`src/rtl/lsu_pkg.sv`:
```
// Shared encodings for the data-memory load/store unit.
// funct3 values, data_mem size/sign mask fields and the LSU state type.
package lsu_pkg;

  localparam logic [2:0] F3_B  = 3'b000;
  localparam logic [2:0] F3_H  = 3'b001;
  localparam logic [2:0] F3_W  = 3'b010;
  localparam logic [2:0] F3_BU = 3'b100;
  localparam logic [2:0] F3_HU = 3'b101;

  localparam logic [2:0] MASK_BYTE = 3'b001;
  localparam logic [2:0] MASK_HALF = 3'b011;
  localparam logic [2:0] MASK_WORD = 3'b111;
  localparam int         SIGN_BIT  = 3;

  typedef enum logic [2:0] {
    IDLE,
    CHECK,
    ISSUE,
    WAIT,
    RESP
  } lsu_state_e;

endpackage

```
`src/rtl/lsu_size_decode.sv`:
```
// Combinational decode of a load/store into data_mem size/sign mask plus
// misalignment and illegal-funct3 flags. Zero latency, no flow control.
module lsu_size_decode
  import lsu_pkg::*;
(
  input  logic       write_i,
  input  logic [2:0] funct3_i,
  input  logic [1:0] addr_lo_i,
  output logic [3:0] sign_mask_o,
  output logic       misaligned_o,
  output logic       illegal_o
);

  always_comb begin
    sign_mask_o  = '0;
    misaligned_o = 1'b0;
    illegal_o    = 1'b0;
    case (funct3_i)
      F3_B:  sign_mask_o[2:0] = MASK_BYTE;
      F3_H: begin
        sign_mask_o[2:0] = MASK_HALF;
        misaligned_o     = addr_lo_i[0];
      end
      F3_W: begin
        sign_mask_o[2:0] = MASK_WORD;
        misaligned_o     = |addr_lo_i;
      end
      F3_BU: begin
        sign_mask_o[2:0] = MASK_BYTE;
        illegal_o        = write_i;
      end
      F3_HU: begin
        sign_mask_o[2:0] = MASK_HALF;
        misaligned_o     = addr_lo_i[0];
        illegal_o        = write_i;
      end
      default: illegal_o = 1'b1;
    endcase
    // Sign extension is done by the memory, only for signed sub-word loads.
    sign_mask_o[SIGN_BIT] = !write_i && (funct3_i == F3_B || funct3_i == F3_H);
  end

endmodule

```
`src/rtl/data_mem_lsu.sv`:
```
// Load/store initiator for data_mem: captures one request, checks it, then runs
// the memory read/write/stall protocol and returns a single response pulse.
module data_mem_lsu
  import lsu_pkg::*;
#(
  parameter int STALL_TIMEOUT = 16,
  parameter int READ_LAT      = 1
) (
  input  logic        clk,
  input  logic        rst_n,
  input  logic        req_valid,
  output logic        req_ready,
  input  logic        req_write,
  input  logic [2:0]  req_funct3,
  input  logic [31:0] req_addr,
  input  logic [31:0] req_wdata,
  output logic        resp_valid,
  output logic [31:0] resp_rdata,
  output logic        resp_err,
  output logic [31:0] mem_addr,
  output logic [31:0] mem_write_data,
  output logic        mem_memread,
  output logic        mem_memwrite,
  output logic [3:0]  mem_sign_mask,
  input  logic [31:0] mem_read_data,
  input  logic        mem_stall
);

  localparam logic [4:0] READ_LAST   = 5'(READ_LAT - 1);
  localparam logic [4:0] TIMEOUT_CNT = 5'(STALL_TIMEOUT);

  lsu_state_e  state_q;
  logic        write_q;
  logic [2:0]  funct3_q;
  logic [31:0] addr_q;
  logic [31:0] wdata_q;
  logic [4:0]  cnt_q, cnt_d;
  logic        seen_stall_q;
  logic        resp_valid_q, resp_err_q;
  logic [31:0] resp_rdata_q;
  logic [31:0] mem_addr_q, mem_wdata_q;
  logic        mem_memread_q, mem_memwrite_q;
  logic [3:0]  mem_mask_q;

  logic [3:0]  dec_mask;
  logic        dec_misaligned, dec_illegal;

  lsu_size_decode u_size_decode (
    .write_i      (write_q),
    .funct3_i     (funct3_q),
    .addr_lo_i    (addr_q[1:0]),
    .sign_mask_o  (dec_mask),
    .misaligned_o (dec_misaligned),
    .illegal_o    (dec_illegal)
  );

  assign cnt_d = (cnt_q == 5'h1f) ? cnt_q : cnt_q + 5'd1;

  always_ff @(posedge clk or negedge rst_n) begin
    if (!rst_n) begin
      state_q        <= IDLE;
      write_q        <= 1'b0;
      funct3_q       <= '0;
      addr_q         <= '0;
      wdata_q        <= '0;
      cnt_q          <= '0;
      seen_stall_q   <= 1'b0;
      resp_valid_q   <= 1'b0;
      resp_err_q     <= 1'b0;
      resp_rdata_q   <= '0;
      mem_addr_q     <= '0;
      mem_wdata_q    <= '0;
      mem_memread_q  <= 1'b0;
      mem_memwrite_q <= 1'b0;
      mem_mask_q     <= '0;
    end else begin
      case (state_q)
        IDLE: begin
          if (req_valid) begin
            write_q  <= req_write;
            funct3_q <= req_funct3;
            addr_q   <= req_addr;
            wdata_q  <= req_wdata;
            state_q  <= CHECK;
          end
        end
        CHECK: begin
          if (dec_misaligned || dec_illegal) begin
            resp_valid_q <= 1'b1;
            resp_err_q   <= 1'b1;
            resp_rdata_q <= '0;
            state_q      <= RESP;
          end else begin
            mem_addr_q     <= addr_q;
            mem_wdata_q    <= wdata_q;
            mem_mask_q     <= dec_mask;
            mem_memwrite_q <= write_q;
            mem_memread_q  <= !write_q;
            cnt_q          <= '0;
            seen_stall_q   <= 1'b0;
            state_q        <= ISSUE;
          end
        end
        ISSUE: begin
          // The memory re-triggers on a held write, so it is a one-cycle pulse.
          mem_memwrite_q <= 1'b0;
          state_q        <= WAIT;
        end
        WAIT: begin
          cnt_q <= cnt_d;
          if (!write_q) begin
            if (cnt_q == READ_LAST) begin
              resp_valid_q  <= 1'b1;
              resp_err_q    <= 1'b0;
              resp_rdata_q  <= mem_read_data;
              mem_memread_q <= 1'b0;
              state_q       <= RESP;
            end
          end else begin
            if (mem_stall) seen_stall_q <= 1'b1;
            if (seen_stall_q && !mem_stall) begin
              resp_valid_q <= 1'b1;
              resp_err_q   <= 1'b0;
              resp_rdata_q <= '0;
              state_q      <= RESP;
            end else if (cnt_d == TIMEOUT_CNT) begin
              resp_valid_q <= 1'b1;
              resp_err_q   <= 1'b1;
              resp_rdata_q <= '0;
              state_q      <= RESP;
            end
          end
        end
        RESP: begin
          resp_valid_q <= 1'b0;
          resp_err_q   <= 1'b0;
          resp_rdata_q <= '0;
          state_q      <= IDLE;
        end
        default: state_q <= IDLE;
      endcase
    end
  end

  assign req_ready      = (state_q == IDLE);
  assign resp_valid     = resp_valid_q;
  assign resp_err       = resp_err_q;
  assign resp_rdata     = resp_rdata_q;
  assign mem_addr       = mem_addr_q;
  assign mem_write_data = mem_wdata_q;
  assign mem_memread    = mem_memread_q;
  assign mem_memwrite   = mem_memwrite_q;
  assign mem_sign_mask  = mem_mask_q;

endmodule

```
`config.mk`:
```
export PLATFORM = ihp-sg13g2
export DESIGN_NAME = data_mem_lsu
export DESIGN_NICKNAME = d
export VERILOG_FILES = /design/src/rtl/lsu_pkg.sv /design/src/rtl/lsu_size_decode.sv /design/src/rtl/data_mem_lsu.sv
export SDC_FILE = /design/constraint.sdc
export NUM_CORES = 1
export LEC_CHECK = 0
export BUFFER_PORTS_ARGS = -buffer_cell sg13g2_buf_2
export CAP_MARGIN = 20
export CORE_MARGIN = 25
export CORE_UTILIZATION = 25
export CTS_CLUSTER_DIAMETER = 150
export CTS_CLUSTER_SIZE = 5
export DETAILED_ROUTE_END_ITERATION = 16
export PLACE_DENSITY = 0.48
export SETUP_SLACK_MARGIN = 0.1
export SLEW_MARGIN = 20
export SYNTH_ARGS = -nofsm -noshare
export SYNTH_HDL_FRONTEND = slang
export SYNTH_SLANG_ARGS = --single-unit
```
`constraint.sdc`:
```
create_clock -name clk -period 1.7 [get_ports clk]
set_input_delay 0.34 -clock clk [delete_from_list [all_inputs] [get_ports clk]]
set_output_delay 0.34 -clock clk [all_outputs]
set_load 0.02 [all_outputs]
```
==> metrics.csv, run 1 <==
stage;metric;value;unit
setup_path;rr_worst_depth;7;
finish;diodes;0;
sta;relSlewSlack;86.24;%
synth;synth_largest_area_cell;dfrbpq_1;
synth;yosysWarnings;1;
synth;synth_ff_type;dfrbpq_1;
run_status;status;complete, but fails checks;
global_routing;metal4_usage;0;%
cts;cts_tree;built;
synth;syn_area;13290;um^2
synth;yosys.cell_types.count;26;
synth;synth-seq-cells;181;
synth;post-synth-top-count-cell;dfrbpq_1;
setup_path;worst-path-stages;7;
placed_design;hpwlAfterDp;23.04;mm
setup_path;required;1.95;ns
setup_path;cp_top_family;compound AO/OA/AOI/OAI gates;
sta;drv_fanout;1;
floorplan;die_area;78720;um^2
global_routing;metal2_usage;10.17;%
run_status;failed_checks;fanout limit;
setup_path;worstSetupPathType;register to register;
synth;synth_area_leaders;dfrbpq_1 67%, mux2_1 23%, and2_1 2.4%;
setup_path;cp_max_fo;8;
global_routing;antenna_found_initial;0;
hold_path;holdPathStages;3;
cts;cts_made_buffers;49;
setup_path;crit_path_start_kind;register;
placed_design;gp_congestion;0.5429;
synth;ys_seq_area_share;66.72;%
cts;clock_latency;0.37;ns
global_routing;grt_use_metal3;9.270;%
sta;final-hold-violation-count;0;
global_routing;grt_pass1_vias;5366;
synth;synthesis.nets;592;
route;via_per_inst;5.720;
synth;syn_area_per_cell;27.23;um^2
route;ant_nets;0;
sta;fin_crit;1.520;ns
finish;final.fill_count;3310;
setup_path;max_stage_delay;0.27;ns
route;dr.pass1.iters;4;
global_routing;track_usage;4.850;%
hold_path;min_path_type;primary input to register;
finish;drive_above_1_share;34.95;%
placed_design;portBuffers;208;
route;vias;4599;
synth;syn_inst;488;
cts;path_clk_slew;0.03;ns
setup_path;crit_chain;a221oi_1 -> o21ai_1 -> and2_1 -> o21ai_1 -> buf_8 -> buf_1 -> mux2_1;
setup_path;cp_common_cell;o21ai_1;
flow_run;drv_cap;0;
floorplan;pin_count;209;
setup_path;crit_arrival;1.77;ns
finish;syn_to_final_growth;27.74;%
cts;cts_root_buffer;buf_8;
sta;finalSetupViolCount;0;
sta;tns;0;ns
pwr;leakage;2.325;uW
setup_path;endpoint_kind;register;
pwr;pwr_density_cell;1040;nW/um^2
setup_path;cp_slowest_cell;a221oi_1;
route;routedWlPerCell;36.40;um
cts;clockBufferDepth;3;
floorplan;dieWidth;280.6;um
cts;htree_levels;5;
cts;cts_setup_buffers;0;
sta;worst_slack;0.1800;ns
route;drc;0;
global_routing;grt_overflow;0;
sta;worst_pin_slew;0.3451;ns
sta;min_period_over_period;89.41;%
floorplan;start_util;25.49;%
floorplan;nWellTaps;0;
finish;nets;899;
placed_design;place_ws;0.1414;ns
floorplan;fp.dieH;280.6;um
setup_path;cp_num_buf_inv;2;
global_routing;grt.busiest_layer;Metal2;
sta;fin_skew;0.005052;ns
sta;drv_slew;0;
cts;cts_sinks;181;
global_routing;grt_pass1_wl;41.79;mm
sta;rsz0062_at_grt;no;
floorplan;rows;60;
synth;synth_top_area_share;66.72;%
synth;synth.top_cells.by_count;181 x dfrbpq_1, 166 x mux2_1, 35 x and2_1;
route;drt_iter0_drc;119;
pwr;ir_drop;7372;uV
floorplan;core-area;52150;um^2
global_routing;grt_max_degree;17;
sta;fmax;657.9;MHz
finish;final_util;32.56;%
route;wl;29.27;mm
-- per-stage QoR --
| step | total power, uW | cells | instance area, um^2 | hold slack (ns) |
|---|---|---|---|---|
| CTS | 17890 | 804 | 16970 | 0.1248 |
| global placement | 13600 | 744 | 15400 | 0.2839 |
| global route | 18530 | 804 | 16980 | 0.1193 |
| detailed placement | 13610 | 744 | 15400 | 0.2908 |
| floorplan | 12110 | 488 | 13290 | 0.2746 |
| finish | 17660 | 804 | 16980 | 0.1560 |
-- layer usage --
| metal | vias up | routed length [um] |
|---|---|---|
| Metal1 | 2467 | - |
| Metal2 | 2114 | 13710 |
| Metal3 | 18 | 15460 |
| Metal4 | 0 | 94 |
| Metal5 | - | 0 |
-- sequential cells by signal (all words and copies together) (netlist names), 3 cells and up --
name	cells
addr_q	32
cnt_q	5
funct3_q	3
mem_addr	32
mem_sign_mask	4
mem_write_data	32
resp_rdata	32
state_q	3
wdata_q	32
-- placed cells by master (no fill, tap or decap), drive strengths merged --
master | netlist | layout
nor2 | 9 | 9
a221oi | 3 | 3
nor3 | 6 | 6
nor4 | 2 | 2
mux2 | 166 | 166
dfrbpq | 181 | 181
a21oi | 5 | 5
and2 | 35 | 35
nor2b | 3 | 3
nand2 | 7 | 7
inv | 13 | 24
or2 | 2 | 2
a21o | 1 | 1
a22oi | 4 | 4
nand4 | 3 | 3
nand3b | 1 | 1
nand3 | 4 | 4
buf | 28 | 333
o21ai | 10 | 10
nand2b | 5 | 5
-- cells by family (layout without fill, tap and decap cells) --
kind of cell    Yosys count  count (layout)  synth area share, %
flops                   181             181                66.72
mux                     166             166                22.66
simple gates             77              77                5.188
buf+inv                  41             357                3.659
compound gates           23              23                1.774
-- tightest hold or removal path, delay by kind of cell --
kind | cells | cell delay, ns
AOI/OAI and AO/OA | 1 | 0.04
and+or+nand+nor | 1 | 0.04
buffers and inverters | 1 | 0.06
-- worst paths after layout --
kind | start | to | slack, ns
max | funct3_q[2]$_DFFE_PN0P_ | resp_rdata[12]$_DFFE_PN0P_ | 0.18
min reg2reg | mem_sign_mask[0]$_DFFE_PN0P_ | mem_sign_mask[0]$_DFFE_PN0P_ | 0.29
min | mem_stall | seen_stall_q$_DFFE_PN0P_ | 0.16
min in group asynchronous | rst_n | mem_addr[14]$_DFFE_PN0P_ | 0.37
max reg2reg | funct3_q[2]$_DFFE_PN0P_ | resp_rdata[12]$_DFFE_PN0P_ | 0.18
max in group asynchronous | rst_n | addr_q[0]$_DFFE_PN0P_ | 0.90
-- report_power, final --
group          internal (uW)  total (uW)  switching, uW
Sequential              8380        9060            684
Clock                   2810        4210           1400
Combinational           2430        4390           1960
Total                  13600       17700           4040
-- final cells by class --
type	count	area, um^2	area share [%]
Multi-Input combinational cell	266	3948	23.26
Clock inverter	11	59.88	0.3527
Timing Repair Buffer	284	2527	14.89
Sequential cell	181	8867	52.23
Inverter	13	70.76	0.4168
Clock buffer	49	1504	8.860
-- repair_timing --
action                                 in CTS  in global routing
setup endpoints to repair                   0                 24
resized for setup                           0                  1
endpoints found under the hold margin       0                  0
hold buffers                                0                  0
Note: power is estimated with default switching activity, not from simulation.
==> run 2, diff against run 1 <==
--- a/config.mk
+++ b/config.mk
@@ -7,6 +7,7 @@
 export LEC_CHECK = 0
 export BUFFER_PORTS_ARGS = -buffer_cell sg13g2_buf_2
 export CAP_MARGIN = 20
+export CORE_ASPECT_RATIO = 1.1
 export CORE_MARGIN = 25
 export CORE_UTILIZATION = 25
 export CTS_CLUSTER_DIAMETER = 150
==> metrics.csv, run 2 (synthesis results as in run 1) <==
stage;metric;value;unit
finish;diodes;0;
route;wl;28.38;mm
global_routing;grt_overflow;0;
global_routing;antenna_found_initial;0;
sta;worst_pin_slew;0.2603;ns
floorplan;rows;63;
sta;final-hold-violation-count;0;
finish;syn_to_final_growth;27.88;%
setup_path;cp_slowest_cell;a221oi_1;
finish;multi_input_area;3948;um^2
floorplan;die_area;78740;um^2
setup_path;required;1.95;ns
setup_path;crit_path_start_kind;register;
cts;cts_root_buffer;buf_8;
run_status;failed_checks;fanout limit;
cts;cts_tree;built;
setup_path;endpoint_kind;register;
placed_design;dpl_cell_area;15410;um^2
finish;final.fill_count;3341;
hold_path;min_path_type;primary input to register;
finish;drive_above_1_share;34.45;%
cts;cts_made_buffers;49;
floorplan;fp.dieH;291.8;um
hold_path;hold_path.startpoint;mem_stall;
route;via_per_inst;5.553;
sta;tns;0;ns
setup_path;max_stage_delay;0.24;ns
sta;drv_fanout;1;
setup_path;reg2reg_from;funct3_q[2]$_DFFE_PN0P_;
sta;fmax;665.3;MHz
cts;htree_levels;5;
sta;fin_skew;0.007714;ns
route;vias;4465;
finish;final_common_cell;buf_2;
floorplan;start_util;25.44;%
flow_run;drv_cap;0;
hold_path;holdPathStages;3;
route;drc;0;
pwr;pwr_density_cell;1035;nW/um^2
setup_path;crit_arrival;1.76;ns
placed_design;portBuffers;208;
placed_design;gp_congestion;0.5543;
pwr;ir_drop;9718;uV
floorplan;nWellTaps;0;
setup_path;worstSetupPathType;register to register;
finish;nets;899;
finish;final_cell_mix;216 x buf_2, 181 x dfrbpq_1, 166 x mux2_1;
sta;fin_crit;1.503;ns
pwr;leakage;2.326;uW
global_routing;grt_pass1_wl;40.84;mm
global_routing;track_usage;4.756;%
floorplan;core-area;52240;um^2
route;drt_iter0_drc;152;
cts;clockBufferDepth;3;
setup_path;rr_worst_depth;8;
floorplan;pin_count;209;
floorplan;dieWidth;269.8;um
sta;drv_slew;0;
placed_design;hpwlAfterDp;22.70;mm
global_routing;grt_pass1_vias;5195;
run_status;status;complete, but fails checks;
setup_path;cp_max_fo;8;
route;dr.pass1.iters;4;
sta;min_period_over_period;88.42;%
cts;postCtsHoldBufs;0;
route;ant_nets;0;
sta;finalSetupViolCount;0;
global_routing;grt_max_degree;17;
cts;clock_latency;0.37;ns
finish;regArea;8867;um^2
route;routedWlPerCell;35.29;um
hold_path;hold_end;seen_stall_q$_DFFE_PN0P_;
setup_path;r2r_slack;0.20;ns
cts;path_clk_slew;0.03;ns
setup_path;reg2reg_to;resp_rdata[17]$_DFFE_PN0P_;
sta;relSlewSlack;89.62;%
cts;cts_sinks;181;
setup_path;crit_chain;a221oi_1 -> o21ai_1 -> and2_1 -> o21ai_1 -> buf_2 -> buf_8 -> buf_2 -> mux2_1;
finish;final_area;17000;um^2
sta;rsz0062_at_grt;no;
-- run 2: stage by stage --
stage	std cells	total power (uW)	utilization, %	hold WS, ns	setup WS, ns
after floorplan	488	12110	-	0.2746	0.4623
after global placement	743	13560	29.49	0.2771	0.1313
after detailed placement	743	13580	29.49	0.2798	0.1120
after CTS	803	17820	32.49	0.1132	0.1288
after global routing	804	18450	32.53	0.1172	0.09688
final	804	17590	32.53	0.1528	0.1968
-- run 2: metal layers --
| layer | vias to the layer above | GRT usage, % | routed length (um) |
|---|---|---|---|
| Metal1 | 2478 | - | - |
| Metal2 | 1967 | 10.19 | 13600 |
| Metal3 | 20 | 8.912 | 14650 |
| Metal4 | 0 | 0 | 119 |
| Metal5 | - | 0 | 0 |
-- run 2: worst max path at each step --
stage / start / endpoint / slack [ns]
3_3_place_gp: funct3_q[2]$_DFFE_PN0P_ / resp_rdata[27]$_DFFE_PN0P_ / 0.13
4_1_cts: funct3_q[2]$_DFFE_PN0P_ / resp_rdata[27]$_DFFE_PN0P_ / 0.13
2_1_floorplan: state_q[0]$_DFFE_PN0P_ / addr_q[10]$_DFFE_PN0P_ / 0.46
3_5_place_dp: funct3_q[2]$_DFFE_PN0P_ / resp_rdata[27]$_DFFE_PN0P_ / 0.11
6_report: funct3_q[2]$_DFFE_PN0P_ / resp_rdata[17]$_DFFE_PN0P_ / 0.20
5_1_grt: funct3_q[0]$_DFFE_PN0P_ / resp_rdata[24]$_DFFE_PN0P_ / 0.1
-- run 2: report_power, final --
group / switching (uW) / internal [uW] / total, uW
registers: 686 / 8380 / 9060
logic: 1910 / 2430 / 4340
clock network: 1370 / 2810 / 4180
total: 3970 / 13600 / 17600
-- run 2: worst max-delay path: cells and delay by family (launching register included) --
| kind | cells | cell delay, ns |
|---|---|---|
| simple gates | 1 | 0.11 |
| buf+inv | 3 | 0.36 |
| flops | 1 | 0.22 |
| mux | 1 | 0.19 |
| compound gates | 3 | 0.52 |
-- run 2: repair_timing --
| action | in CTS | in global routing |
|---|---|---|
| endpoints found under the setup margin | 0 | 8 |
| setup buffers | 0 | 1 |
| gates resized for setup | 0 | 2 |
-- run 2: layout make-up --
type                    count  share of cell area [%]
clock inverters            11                  0.3523
inverters                  13                  0.4164
flip-flops and latches    181                   52.17
repair buffers            284                   14.98
multi-input cells         266                   23.23
clock buffers              49                   8.850
